### src/rtl/regdump_pkg.sv
// regdump_pkg: shared state encoding and default widths for the register dump reader.
package regdump_pkg;
   localparam int DEF_NUM_REGS = 32;
   localparam int DEF_ADDR_W   = $clog2(DEF_NUM_REGS);
   localparam int DEF_DATA_W   = 32;
   typedef enum logic [2:0] {IDLE, FETCH, SEND, CSUM, DONE} state_t;
endpackage

### src/rtl/regdump_csum.sv
// regdump_csum: XOR accumulator over dumped words, cleared on an accepted start.
module regdump_csum #(
   parameter int DATA_W = 32
) (
   input  logic              Clk,
   input  logic              Reset_n,
   input  logic              i_clr,
   input  logic              i_en,
   input  logic [DATA_W-1:0] i_data,
   output logic [DATA_W-1:0] o_acc
);
   logic [DATA_W-1:0] r_acc;
   always_ff @(posedge Clk or negedge Reset_n) begin
      if (!Reset_n) r_acc <= '0;
      else if (i_clr) r_acc <= '0;
      else if (i_en) r_acc <= r_acc ^ i_data;
   end
   assign o_acc = r_acc;
endmodule

### src/rtl/regfile_dump_reader.sv
// regfile_dump_reader: walks a register range through the regfile read port and streams words out.
// Optional trailing XOR checksum word when REGDUMP_CHECKSUM_EN is defined.
module regfile_dump_reader
   import regdump_pkg::*;
#(
   parameter int ADDR_W = DEF_ADDR_W,
   parameter int DATA_W = DEF_DATA_W
) (
   input  logic              Clk,
   input  logic              Reset_n,
   input  logic              Start,
   input  logic              Abort,
   input  logic [ADDR_W-1:0] FirstReg,
   input  logic [ADDR_W-1:0] LastReg,
   output logic [ADDR_W-1:0] ReadRegister,
   input  logic [DATA_W-1:0] ReadData,
   output logic              DumpValid,
   input  logic              DumpReady,
   output logic [DATA_W-1:0] DumpData,
   output logic [ADDR_W-1:0] DumpAddr,
   output logic              DumpLast,
   output logic              Busy,
   output logic              Done
);
   state_t            r_state, w_next;
   logic [ADDR_W-1:0] r_idx, r_last, r_addr;
   logic [DATA_W-1:0] r_data;
   logic              w_start, w_hs, w_at_last;
   assign w_start   = r_state == IDLE && Start && !Abort;
   assign w_hs      = r_state == SEND && DumpReady && !Abort;
   assign w_at_last = r_idx == r_last;
   always_comb begin
      w_next = r_state;
      case (r_state)
         IDLE:  if (Start) w_next = FirstReg <= LastReg ? FETCH : DONE;
         FETCH: w_next = SEND;
`ifdef REGDUMP_CHECKSUM_EN
         SEND:  if (DumpReady) w_next = w_at_last ? CSUM : FETCH;
         CSUM:  if (DumpReady) w_next = DONE;
`else
         SEND:  if (DumpReady) w_next = w_at_last ? DONE : FETCH;
`endif
         DONE:  w_next = IDLE;
         default: w_next = IDLE;
      endcase
      if (Abort) w_next = IDLE;
   end
   // idx stops at LastReg so a range ending at the top register never wraps
   always_ff @(posedge Clk or negedge Reset_n) begin
      if (!Reset_n) begin
         r_state <= IDLE;
         r_idx   <= '0;
         r_last  <= '0;
         r_addr  <= '0;
         r_data  <= '0;
      end else begin
         r_state <= w_next;
         if (w_start) begin
            r_idx  <= FirstReg;
            r_last <= LastReg;
         end
         if (r_state == FETCH && !Abort) begin
            r_data <= ReadData;
            r_addr <= r_idx;
         end
         if (w_hs && !w_at_last) r_idx <= r_idx + 1'b1;
      end
   end
   assign ReadRegister = r_idx;
   assign Busy         = r_state != IDLE;
   assign Done         = r_state == DONE;
`ifdef REGDUMP_CHECKSUM_EN
   logic [DATA_W-1:0] w_csum;
   regdump_csum #(.DATA_W(DATA_W)) u_csum (
      .Clk     (Clk),
      .Reset_n (Reset_n),
      .i_clr   (w_start),
      .i_en    (w_hs),
      .i_data  (r_data),
      .o_acc   (w_csum)
   );
   assign DumpValid = r_state == SEND || r_state == CSUM;
   assign DumpData  = r_state == CSUM ? w_csum : r_data;
   assign DumpAddr  = r_state == CSUM ? '0 : r_addr;
   assign DumpLast  = r_state == CSUM;
`else
   assign DumpValid = r_state == SEND;
   assign DumpData  = r_data;
   assign DumpAddr  = r_addr;
   assign DumpLast  = DumpValid && r_addr == r_last;
`endif
endmodule

### config.mk
export PLATFORM = asap7
export DESIGN_NAME = regfile_dump_reader
export DESIGN_NICKNAME = d
export VERILOG_FILES = /design/src/rtl/regdump_pkg.sv /design/src/rtl/regdump_csum.sv /design/src/rtl/regfile_dump_reader.sv
export SDC_FILE = /design/constraint.sdc
export NUM_CORES = 1
export LEC_CHECK = 0
export BUFFER_PORTS_ARGS = -buffer_cell BUFx2_ASAP7_75t_R
export CORE_UTILIZATION = 31
export CORNER = WC
export CTS_CLUSTER_SIZE = 16
export DETAILED_ROUTE_END_ITERATION = 6
export PLACE_DENSITY_LB_ADDON = 0.05
export RECOVER_POWER = 25
export SLEW_MARGIN = 10
export SYNTH_ARGS = -nofsm -noshare
export SYNTH_HDL_FRONTEND = slang
export SYNTH_SLANG_ARGS = --single-unit
export TNS_END_PERCENT = 10
### constraint.sdc
# times in ps, capacitances in fF
create_clock -name Clk -period 505 [get_ports Clk]
set_clock_uncertainty 5 [all_clocks]
set_input_delay 101 -clock Clk [delete_from_list [all_inputs] [get_ports Clk]]
set_output_delay 101 -clock Clk [all_outputs]
set_load 1 [all_outputs]
==> reports/qor.json, run 1 <==
{
  "power.switching": {"value": 0.000123, "unit": "W"},
  "vias_per_cell": {"value": 5.68},
  "grtUsageTotal": {"value": 6.28, "unit": "%"},
  "instance_count_of_the_mapped_netlist": {"value": 261},
  "post_synth_arst_share": {"value": 100, "unit": "%"},
  "max-cap-violations": {"value": 0},
  "cts.htree.levels": {"value": 2},
  "relSlewSlack": {"value": 26.7, "unit": "%"},
  "maxClockFrequency": {"value": 2.05, "unit": "GHz"},
  "area_growth": {"value": 32.0, "unit": "%"},
  "crit_type": {"value": "reg -> out"},
  "grt_remaining_overflow": {"value": 0},
  "synth-seq-area-share": {"value": 51.7, "unit": "%"},
  "power.share.combinational": {"value": 45.0, "unit": "%"},
  "vdd_ir_drop_max": {"value": 3.33, "unit": "mV"},
  "clock_tree_from_tritoncts": {"value": "done"},
  "outcome": {"value": "finished clean"},
  "post_detailed_route_wirelength_per_cell": {"value": 1.70, "unit": "µm"},
  "share_clk_of_total_power": {"value": 12.1, "unit": "%"},
  "port-buffer-count": {"value": 92},
  "tightest_slew": {"value": 234, "unit": "ps"},
  "nets_final": {"value": 455},
  "worst_setup_path_start_kind": {"value": "flip-flop"},
  "detailedRoute.firstPassIterationCount": {"value": 3},
  "clk_path_buf_depth": {"value": 2},
  "cts_repair_resize_count": {"value": 0},
  "dieWidth": {"value": 12.9, "unit": "µm"},
  "post_synth_instance_area": {"value": 36.7, "unit": "µm²"},
  "area_share_of_the_leading_cell_type_in_the_synthesized_netlist": {"value": 51.7, "unit": "%"},
  "timing.final.crit_period": {"value": 488, "unit": "ps"},
  "design.portCount": {"value": 93},
  "number_of_global_route_vias_before_repair": {"value": 2700},
  "power.static_leakage": {"value": 470, "unit": "nW"},
  "detail_route.wirelength.m2": {"value": 341, "unit": "µm"},
  "number_of_inserted_diodes": {"value": 0},
  "ctsRootBufferMaster": {"value": "BUFx4"},
  "hold_class": {"value": "in -> async"},
  "initialDrtViolationCount": {"value": 32},
  "clkLatencyLatePin": {"value": 83, "unit": "ps"},
  "tritoncts_num_sinks": {"value": 50},
  "finalSetupTns": {"value": 0, "unit": "ps"},
  "floorplan.core_area": {"value": 114, "unit": "µm²"},
  "finalMaxSlewViolations": {"value": 0},
  "grt_first_pass_wirelength": {"value": 1320, "unit": "µm"},
  "power.density_cell_area": {"value": 7910, "unit": "nW/µm²"},
  "worst-path-max-fanout": {"value": 5},
  "die-height": {"value": 12.9, "unit": "µm"},
  "commonest_non_fill_non_tap_cells_in_the_layout": {"value": "BUFx2, INVx1, DFFASRHQNx1, TIEHIx1, AO21x1"},
  "seqCellArea": {"value": 19.0, "unit": "µm²"},
  "post-layout-total-power": {"value": 0.000383, "unit": "W"},
  "arrival": {"value": 382, "unit": "ps"},
  "finalWeightedCongestion": {"value": 0.513},
  "final.fill_count": {"value": 629},
  "critical_path.endpoint_type": {"value": "output pin"},
  "synth_area_leaders": {"value": "DFFASRHQNx1, AO21x1, AND2x2"},
  "final-setup-viol-count": {"value": 0},
  "routed-wl-m3": {"value": 371, "unit": "µm"},
  "clkSlewWorstSetupHoldPaths": {"value": 40, "unit": "ps"},
  "dr_wl_m4": {"value": 66, "unit": "µm"},
  "tritoncts.num_buffers": {"value": 5},
  "ant_nets": {"value": 0},
  "synth.yosys.warnings": {"value": 1},
  "detail_route.wirelength": {"value": 826, "unit": "µm"},
  "synth_ff_type": {"value": "DFFASRHQNx1"},
  "die_footprint": {"value": 166, "unit": "µm²"},
  "sequential_power_share": {"value": 42.9, "unit": "%"},
  "cp.required": {"value": 399, "unit": "ps"},
  "footprint_of_the_multi_input_gates": {"value": 14.4, "unit": "µm²"},
  "synth-seq-cells": {"value": 50},
  "fin_crit_sh": {"value": 96.5, "unit": "%"},
  "drc_violations_left": {"value": 0},
  "cellInternalPower": {"value": 0.000259, "unit": "W"},
  "synth_top_area_cell": {"value": "DFFASRHQNx1"},
  "fin_hold_ws": {"value": 19.6, "unit": "ps"},
  "synthesis.area_per_instance": {"value": 0.140, "unit": "µm²"},
  "initial_utilization": {"value": 32.2, "unit": "%"},
  "grt_max_degree": {"value": 34},
  "final_layout_size_suffix_gt1_share": {"value": 41.5, "unit": "%"},
  "number_of_vias_in_the_routed_layout": {"value": 2754},
  "layout.cells.most_common": {"value": "BUFx2"},
  "synth_cell_type_count": {"value": 31},
  "std_cell_rows": {"value": 39},
  "grt_setup_unrepaired": {"value": "false"},
  "hold_violations": {"value": 0},
  "hpwlAfterDp": {"value": 630, "unit": "µm"},
  "swShare": {"value": 32.1, "unit": "%"}
}
[per-layer routing]
layer / track usage [%] / share of wire, % / vias to the layer above
M1: - / - / 1064
M2: 14.4 / 41 / 1495
M3: 11.8 / 45 / 142
M4: 2.17 / 8.0 / 53
M5: 2.59 / 5.7 / 0
M6: 0 / 0 / 0
M7: 0 / 0 / -
[cells in the mapped netlist, types with 2 or more instances]
library cell   n
NOR2x1         8
OA211x2        3
AO21x1        44
INVx1         56
AO22x1         2
DFFASRHQNx1   50
OA21x2        10
OR4x1          2
OAI21x1        2
AND4x1         2
BUFx2          9
OR2x2          2
NAND2x1        6
AND2x2        34
OR3x1          3
AND3x1         4
AO32x1         3
XOR2x2         4
XNOR2x2        5
[flip-flops by register name, summed over array words and instances (netlist names)]
name and flops:
DumpData 32, ReadRegister 5, DumpAddr 5, r_state 3, r_last 5
[worst max-delay path, stage by stage, from the launching register on]
cell and delay [ps]:
DFFASRHQNx1 116, NAND2x1 29, NOR2x1 36, AND4x1 52, AND3x1 36, BUFx2 29
[worst paths after layout]
| path | from | end | slack, ps | cells past startpoint |
|---|---|---|---|---|
| max in group asynchronous | Reset_n | DumpData[5]$_DFFE_PN0P_ | 285 | 2 |
| min in group Clk | Abort | r_state[1]$_DFFE_PN0P_ | 24 | 2 |
| worst max register to register | ReadRegister[2]$_DFFE_PN0P_ | ReadRegister[1]$_DFFE_PN0P_ | 80 | 5 |
| worst min-delay path | Reset_n | DumpData[13]$_DFFE_PN0P_ | 20 | 1 |
| worst min register to register | DumpData[28]$_DFFE_PN0P_ | DumpData[28]$_DFFE_PN0P_ | 97 | 2 |
| worst max-delay path | r_state[2]$_DFFE_PN0P_ | DumpLast | 17 | 5 |
[area by class of cell]
| cell class | instances | area share, % |
|---|---|---|
| multi-input combinational | 144 | 29.8 |
| tie | 50 | 4.52 |
| inverter | 56 | 5.06 |
| tap | 78 | 4.70 |
| sequential | 50 | 39.1 |
| timing repair buffer | 101 | 15.4 |
| clock buffer | 6 | 1.42 |
[cell families after synthesis]
family | after synthesis | share of synthesized area, %
AOI/OAI and AO/OA | 70 | 19.2
buffers and inverters | 66 | 8.87
and+or+nand+nor | 64 | 15.7
DFF | 50 | 51.7
xor gates and xnor gates | 10 | 4.41
other | 1 | 0.119
[timing repair]
item / 4_1_cts / 5_1_grt
hold endpoints to repair: 0 / 0
hold buffers: 0 / 0
setup buffers: 0 / 1
setup endpoints to repair: 0 / 1
[per-stage QoR]
step / util (%) / worst slack [ps] / area [µm²] / instances
finish: 42.6 / 17.5 / 48.4 / 485
detailed placement: 41.9 / 80.6 / 47.7 / 478
global placement: 41.9 / 86.0 / 47.7 / 478
floorplan: - / 98.3 / 38.8 / 310
global route: 42.6 / 0.0632 / 48.4 / 485
CTS: 42.6 / 8.39 / 48.4 / 484
[power by group through the flow]
stage | Sequential, W | Combinational, W | Clock (W)
final | 0.000164 | 0.000172 | 0.0000463
after detailed placement | 0.000167 | 0.000173 | 0
after CTS | 0.000165 | 0.000174 | 0.0000478
after floorplan | 0.000166 | 0.000113 | 0
after global placement | 0.000167 | 0.000174 | 0
after global routing | 0.000167 | 0.000184 | 0.0000506
(Power assumes the default switching activity.)
==> run 2: changes to the inputs <==
--- a/config.mk
+++ b/config.mk
@@ -6,6 +6,8 @@
 export NUM_CORES = 1
 export LEC_CHECK = 0
 export BUFFER_PORTS_ARGS = -buffer_cell BUFx2_ASAP7_75t_R
+export CELL_PAD_IN_SITES_DETAIL_PLACEMENT = 0
+export CELL_PAD_IN_SITES_GLOBAL_PLACEMENT = 2
 export CORE_UTILIZATION = 31
 export CORNER = WC
 export CTS_CLUSTER_SIZE = 16
==> run 2 against run 1 <==
  * Die area stayed put
  * Register-to-register slack hardly changed
  * Highest routed layer unchanged
  * Maximum frequency is 0.29% higher
  * Core utilization is 0.17 points higher
  * Largest power group unchanged
  * First-iteration DRC count grew to 2.7 times the previous value
  * Routed wire length is 0.85% higher
  * Sequential power hardly changed
  * Critical endpoint unchanged
  * Combinational power hardly changed
  * Worst hold slack better by 0.93 ps
  * Critical path type unchanged
==> reports/qor.json, run 2 (same netlist as run 1, synthesis figures left out) <==
{
  "crit_type": {"value": "reg -> out"},
  "grt_max_degree": {"value": 32},
  "cellInternalPower": {"value": 0.000261, "unit": "W"},
  "maxClockFrequency": {"value": 2.06, "unit": "GHz"},
  "postLayoutSetupSlackWorst": {"value": 18.9, "unit": "ps"},
  "post_detailed_route_wirelength_per_cell": {"value": 1.71, "unit": "µm"},
  "power.static_leakage": {"value": 472, "unit": "nW"},
  "sequential_power_share": {"value": 42.3, "unit": "%"},
  "power.switching": {"value": 0.000125, "unit": "W"},
  "cp.required": {"value": 399, "unit": "ps"},
  "relSlewSlack": {"value": 31.9, "unit": "%"},
  "swShare": {"value": 32.4, "unit": "%"},
  "ff2ff_setup_slack": {"value": 79, "unit": "ps"},
  "timing.final.crit_period": {"value": 486, "unit": "ps"},
  "footprint_of_the_multi_input_gates": {"value": 14.4, "unit": "µm²"},
  "cts.htree.levels": {"value": 2},
  "post_placement_worst_setup_slack": {"value": 93.7, "unit": "ps"},
  "std_cell_rows": {"value": 39},
  "max-cap-violations": {"value": 0},
  "commonest_non_fill_non_tap_cells_in_the_layout": {"value": "BUFx2, INVx1, DFFASRHQNx1, TIEHIx1, AO21x1"},
  "ant_nets": {"value": 0},
  "postCtsSetupBuffers": {"value": 0},
  "tightest_slew": {"value": 218, "unit": "ps"},
  "largest_reg_flops": {"value": 32},
  "grt_setup_unrepaired": {"value": "false"},
  "final.fill_count": {"value": 675},
  "fin_crit_sh": {"value": 96.3, "unit": "%"},
  "seqCellArea": {"value": 19.0, "unit": "µm²"},
  "clkLatencyLatePin": {"value": 84, "unit": "ps"},
  "ctsRootBufferMaster": {"value": "BUFx4"},
  "power.share.combinational": {"value": 45.1, "unit": "%"},
  "critical_path.endpoint_type": {"value": "output pin"},
  "floorplan.core_area": {"value": 114, "unit": "µm²"},
  "tritoncts.num_buffers": {"value": 5},
  "finalMaxSlewViolations": {"value": 0},
  "cts_repair_resize_count": {"value": 0},
  "final-setup-viol-count": {"value": 0},
  "vias_per_cell": {"value": 5.63},
  "initialDrtViolationCount": {"value": 86},
  "number_of_global_route_vias_before_repair": {"value": 2698},
  "hpwlAfterDp": {"value": 636, "unit": "µm"},
  "nets_final": {"value": 457},
  "grt_first_pass_wirelength": {"value": 1320, "unit": "µm"},
  "detail_route.wirelength": {"value": 833, "unit": "µm"},
  "initial_utilization": {"value": 32.2, "unit": "%"},
  "die_footprint": {"value": 166, "unit": "µm²"},
  "clock_tree_from_tritoncts": {"value": "done"},
  "worst_setup_path_start_kind": {"value": "flip-flop"},
  "tritoncts_num_sinks": {"value": 50},
  "hold_violations": {"value": 0},
  "number_of_vias_in_the_routed_layout": {"value": 2746},
  "finalSetupTns": {"value": 0, "unit": "ps"},
  "grt_remaining_overflow": {"value": 0},
  "worst-path-max-fanout": {"value": 5},
  "cts_hold_buffers": {"value": 0},
  "port-buffer-count": {"value": 92},
  "outcome": {"value": "finished clean"},
  "area_growth": {"value": 32.6, "unit": "%"},
  "clkSlewWorstSetupHoldPaths": {"value": 42, "unit": "ps"},
  "die-height": {"value": 12.9, "unit": "µm"},
  "vdd_ir_drop_max": {"value": 2.82, "unit": "mV"},
  "grtUsageTotal": {"value": 6.32, "unit": "%"},
  "finalWeightedCongestion": {"value": 0.528},
  "power.density_cell_area": {"value": 7950, "unit": "nW/µm²"},
  "share_clk_of_total_power": {"value": 12.6, "unit": "%"},
  "design.portCount": {"value": 93},
  "final_layout_size_suffix_gt1_share": {"value": 42.0, "unit": "%"},
  "number_of_inserted_diodes": {"value": 0},
  "layout.cells.most_common": {"value": "BUFx2"},
  "detailedRoute.firstPassIterationCount": {"value": 2},
  "arrival": {"value": 380, "unit": "ps"},
  "hold_class": {"value": "in -> reg"},
  "dieWidth": {"value": 12.9, "unit": "µm"},
  "drc_violations_left": {"value": 0},
  "clk_path_buf_depth": {"value": 2}
}
[run 2: cell types whose count changed in the layout (fill, tap and decap cells not counted), sizes merged]
cell	delta
INV	+1
BUF	+2
[run 2: power by group through the flow]
stage                     logic, W  clock network, W  registers [W]
after floorplan           0.000113                 0       0.000166
after global placement    0.000176                 0       0.000166
after detailed placement  0.000175                 0       0.000167
after CTS                 0.000176         0.0000503       0.000164
after global routing      0.000186         0.0000525       0.000166
final                     0.000174         0.0000486       0.000163
[run 2: layout make-up]
class | instances | share of cell area [%]
tie | 50 | 4.50
clock buffer | 6 | 1.41
sequential | 50 | 39.0
multi-input combinational | 144 | 29.7
clock inverter | 1 | 0.150
tap | 78 | 4.68
timing repair buffer | 103 | 15.6
inverter | 56 | 5.04
[run 2: per-stage QoR]
stage / utilization, % / instance area [µm²] / hold slack [ps] / power [W] / cells
2_1_floorplan: - / 38.8 / 67.8 / 0.000279 / 310
3_5_place_dp: 42.0 / 47.7 / 97.0 / 0.000342 / 479
6_report: 42.7 / 48.6 / 20.6 / 0.000386 / 488
5_1_grt: 42.7 / 48.6 / 15.4 / 0.000404 / 488
4_1_cts: 42.7 / 48.5 / 17.6 / 0.000390 / 486
3_3_place_gp: 42.0 / 47.7 / 96.9 / 0.000342 / 479
[run 2: worst paths after layout]
kind                                          from                       end  cells past startpoint
setup reg to reg            r_state[0]$_DFFE_PN0P_     r_last[2]$_DFFE_PN0P_                      5
max in group asynchronous                  Reset_n   DumpData[5]$_DFFE_PN0P_                      2
setup / recovery            r_state[2]$_DFFE_PN0P_                  DumpLast                      5
hold / removal                               Abort    r_state[1]$_DFFE_PN0P_                      2
min in group asynchronous                  Reset_n  DumpData[22]$_DFFE_PN0P_                      1
hold reg to reg            DumpData[4]$_DFFE_PN0P_   DumpData[4]$_DFFE_PN0P_                      2
[run 2: critical path: stages (launching register included)]
cell,delay (ps)
DFFASRHQNx1,115
NAND2x1,28
NOR2x1,36
AND4x1,53
AND3x1,36
BUFx2,28
[run 2: routing by layer]
layer  vias to the layer above  global-route usage (%)  routed length (µm)
M1                        1067                       -                   -
M2                        1479                    14.7                 349
M3                         143                    11.6                 371
M4                          57                    2.22                  63
M5                           0                    2.72                  47
M6                           0                       0                   0
M7                           -                       0                   0
==> run 3: changes to the inputs <==
--- a/config.mk
+++ b/config.mk
@@ -13,9 +13,10 @@
 export CTS_CLUSTER_SIZE = 16
 export DETAILED_ROUTE_END_ITERATION = 6
 export PLACE_DENSITY_LB_ADDON = 0.05
-export RECOVER_POWER = 25
 export SLEW_MARGIN = 10
 export SYNTH_ARGS = -nofsm -noshare
 export SYNTH_HDL_FRONTEND = slang
+export SYNTH_HIERARCHICAL = 1
+export SYNTH_MINIMUM_KEEP_SIZE = 0
 export SYNTH_SLANG_ARGS = --single-unit
 export TNS_END_PERCENT = 10
==> run 3 against run 2 <==
  * Cell count unchanged
  * Maximum frequency unchanged
  * Flip-flop and latch count unchanged
  * Core utilization about the same
  * Setup slack unchanged
  * Via count unchanged
  * Worst hold slack unchanged
  * Synthesized cell count unchanged
  * Routed wire length decreased by 0.12%
==> reports/qor.json, run 3 <==
{
  "outcome": {"value": "finished clean"},
  "relSlewSlack": {"value": 57.4, "unit": "%"},
  "post-layout-total-power": {"value": 0.000386, "unit": "W"},
  "r2r_start": {"value": "r_state[0]$_DFFE_PN0P_"},
  "nets_final": {"value": 457},
  "synth_top_area_cell": {"value": "DFFASRHQNx1"},
  "arrival": {"value": 380, "unit": "ps"},
  "finalMaxSlewViolations": {"value": 0},
  "cellInternalPower": {"value": 0.000261, "unit": "W"},
  "critical_path.cell_chain": {"value": "NAND2x1 -> NOR2x1 -> AND4x1 -> AND3x1 -> BUFx2"},
  "footprint_of_the_multi_input_gates": {"value": 14.4, "unit": "µm²"},
  "area_growth": {"value": 32.7, "unit": "%"},
  "ant_nets": {"value": 0},
  "routed-wl-m3": {"value": 371, "unit": "µm"},
  "finalWeightedCongestion": {"value": 0.528},
  "yosys-top-cells-count": {"value": "INVx1, DFFASRHQNx1, AO21x1"},
  "max-cap-violations": {"value": 0},
  "share_clk_of_total_power": {"value": 12.6, "unit": "%"},
  "design.portCount": {"value": 93},
  "dieWidth": {"value": 12.9, "unit": "µm"},
  "critical_path.endpoint_type": {"value": "output pin"},
  "grtUsageTotal": {"value": 6.32, "unit": "%"},
  "hold_class": {"value": "in -> reg"},
  "grt_setup_unrepaired": {"value": "false"},
  "tritoncts_num_sinks": {"value": 50},
  "clock_tree_from_tritoncts": {"value": "done"},
  "seqCellArea": {"value": 19.0, "unit": "µm²"},
  "swShare": {"value": 32.4, "unit": "%"},
  "fin_crit_sh": {"value": 96.3, "unit": "%"},
  "detail_route.wirelength": {"value": 832, "unit": "µm"},
  "finish.utilization": {"value": 42.8, "unit": "%"},
  "power.density_cell_area": {"value": 7940, "unit": "nW/µm²"},
  "maxClockFrequency": {"value": 2.06, "unit": "GHz"},
  "power.switching": {"value": 0.000125, "unit": "W"},
  "final_layout_size_suffix_gt1_share": {"value": 42.0, "unit": "%"},
  "number_of_vias_in_the_routed_layout": {"value": 2746},
  "synth.yosys.warnings": {"value": 32},
  "detail_route.wirelength.m2": {"value": 349, "unit": "µm"},
  "clk_path_buf_depth": {"value": 2},
  "worst_setup_path_start_kind": {"value": "flip-flop"},
  "sequential_power_share": {"value": 42.3, "unit": "%"},
  "hpwlAfterDp": {"value": 636, "unit": "µm"},
  "postCtsSetupBuffers": {"value": 0},
  "number_of_global_route_vias_before_repair": {"value": 2698},
  "layout.cells.most_common": {"value": "BUFx2"},
  "vias_per_cell": {"value": 5.63},
  "number_of_inserted_diodes": {"value": 0},
  "grt_remaining_overflow": {"value": 0},
  "hold_violations": {"value": 0},
  "tritoncts.num_buffers": {"value": 5},
  "path_delay_family": {"value": "simple AND/OR/NAND/NOR gates"},
  "startpoint": {"value": "r_state[2]$_DFFE_PN0P_"},
  "post_synth_instance_area": {"value": 36.7, "unit": "µm²"},
  "tightest_slew": {"value": 136, "unit": "ps"},
  "synth_area_leaders": {"value": "DFFASRHQNx1, AO21x1, AND2x2"},
  "final.fill_count": {"value": 675},
  "cts_repair_resize_count": {"value": 0},
  "largest_reg_flops": {"value": 32},
  "die-height": {"value": 12.9, "unit": "µm"},
  "finalSetupTns": {"value": 0, "unit": "ps"},
  "crit_type": {"value": "reg -> out"},
  "critical_path_buf_inv_count": {"value": 1},
  "clkSlewWorstSetupHoldPaths": {"value": 42, "unit": "ps"},
  "synthesis.area_per_instance": {"value": 0.140, "unit": "µm²"},
  "cpPeakStageDelay": {"value": 115, "unit": "ps"},
  "timing.final.crit_period": {"value": 486, "unit": "ps"},
  "instance_count_of_the_mapped_netlist": {"value": 261},
  "cts_hold_buffers": {"value": 0},
  "detailedRoute.firstPassIterationCount": {"value": 2},
  "area_share_of_the_leading_cell_type_in_the_synthesized_netlist": {"value": 51.7, "unit": "%"},
  "synth-seq-cells": {"value": 50},
  "dr_wl_m4": {"value": 63, "unit": "µm"},
  "post_synth_arst_share": {"value": 100, "unit": "%"},
  "drc_violations_left": {"value": 0},
  "crit_slowest_cell": {"value": "DFFASRHQNx1"},
  "commonest_non_fill_non_tap_cells_in_the_layout": {"value": "BUFx2, INVx1, DFFASRHQNx1, TIEHIx1, AO21x1"},
  "clkLatencyLatePin": {"value": 84, "unit": "ps"},
  "cp.required": {"value": 399, "unit": "ps"},
  "power.static_leakage": {"value": 473, "unit": "nW"},
  "hold_path_startpoint": {"value": "Abort"},
  "die_footprint": {"value": 166, "unit": "µm²"},
  "vdd_ir_drop_max": {"value": 2.82, "unit": "mV"},
  "final-setup-viol-count": {"value": 0},
  "cts.htree.levels": {"value": 2},
  "power.share.combinational": {"value": 45.1, "unit": "%"},
  "ctsRootBufferMaster": {"value": "BUFx4"},
  "synth_cell_type_count": {"value": 31},
  "post_detailed_route_wirelength_per_cell": {"value": 1.70, "unit": "µm"},
  "synth-seq-area-share": {"value": 51.7, "unit": "%"},
  "grt_max_degree": {"value": 32},
  "synth_ff_type": {"value": "DFFASRHQNx1"},
  "grt_first_pass_wirelength": {"value": 1320, "unit": "µm"},
  "floorplan.core_area": {"value": 114, "unit": "µm²"},
  "initial_utilization": {"value": 32.2, "unit": "%"},
  "port-buffer-count": {"value": 92},
  "worst-path-max-fanout": {"value": 5},
  "synth_most_common_cell": {"value": "INVx1"},
  "initialDrtViolationCount": {"value": 86},
  "std_cell_rows": {"value": 39}
}
run 3: cell counts after synthesis:
Identical to the previous run, type by type.
run 3: area by class of cell:
type                            count  area share [%]
Multi-Input combinational cell    144            29.6
Timing Repair Buffer              103            15.6
Clock inverter                      1           0.150
Clock buffer                        6            1.41
Inverter                           56            5.03
Tie cell                           50            4.50
Sequential cell                    50            39.0
Tap cell                           78            4.67
run 3: worst paths after layout:
kind                                       endpoint  slack (ps)  depth (start not counted)
hold / removal               r_state[1]$_DFFE_PN0P_          21                          2
hold reg to reg             DumpData[4]$_DFFE_PN0P_          96                          2
setup / recovery                           DumpLast          19                          5
setup reg to reg              r_last[2]$_DFFE_PN0P_          79                          5
min in group asynchronous  DumpData[22]$_DFFE_PN0P_          23                          1
max in group asynchronous   DumpData[5]$_DFFE_PN0P_         331                          2
run 3: cells by family (layout without fill, tap and decap cells):
| logic type | count (synthesis) | after routing | synth area share (%) |
|---|---|---|---|
| AO/OA/AOI/OAI | 70 | 70 | 19.2 |
| XOR/XNOR | 10 | 10 | 4.41 |
| buffers and inverters | 66 | 166 | 8.87 |
| AND/OR/NAND/NOR | 64 | 64 | 15.7 |
| other | 1 | 50 | 0.119 |
| flip-flops | 50 | 50 | 51.7 |
run 3: per-stage QoR:
step / cells / hold slack [ps] / area, µm² / setup WS (ps)
after floorplan: 310 / 67.8 / 38.8 / 98.3
after global placement: 479 / 96.9 / 47.7 / 94.8
after detailed placement: 479 / 97.0 / 47.7 / 93.7
after CTS: 486 / 17.6 / 48.5 / 7.17
after global routing: 488 / 15.4 / 48.7 / 1.26
final: 488 / 20.6 / 48.7 / 18.9
run 3: routing by layer:
metal / GRT usage [%] / share of wire, % / up-vias
M7: 0 / 0 / -
M6: 0 / 0 / 0
M5: 2.72 / 5.6 / 0
M4: 2.22 / 7.6 / 57
M3: 11.6 / 45 / 143
M2: 14.7 / 42 / 1479
M1: - / - / 1067
run 3: power by group through the flow:
stage,clock network (W),registers [W],logic (W)
after floorplan,0,0.000166,0.000113
after global placement,0,0.000166,0.000176
after detailed placement,0,0.000167,0.000175
after CTS,0.0000503,0.000164,0.000176
after global routing,0.0000525,0.000166,0.000186
final,0.0000486,0.000163,0.000174
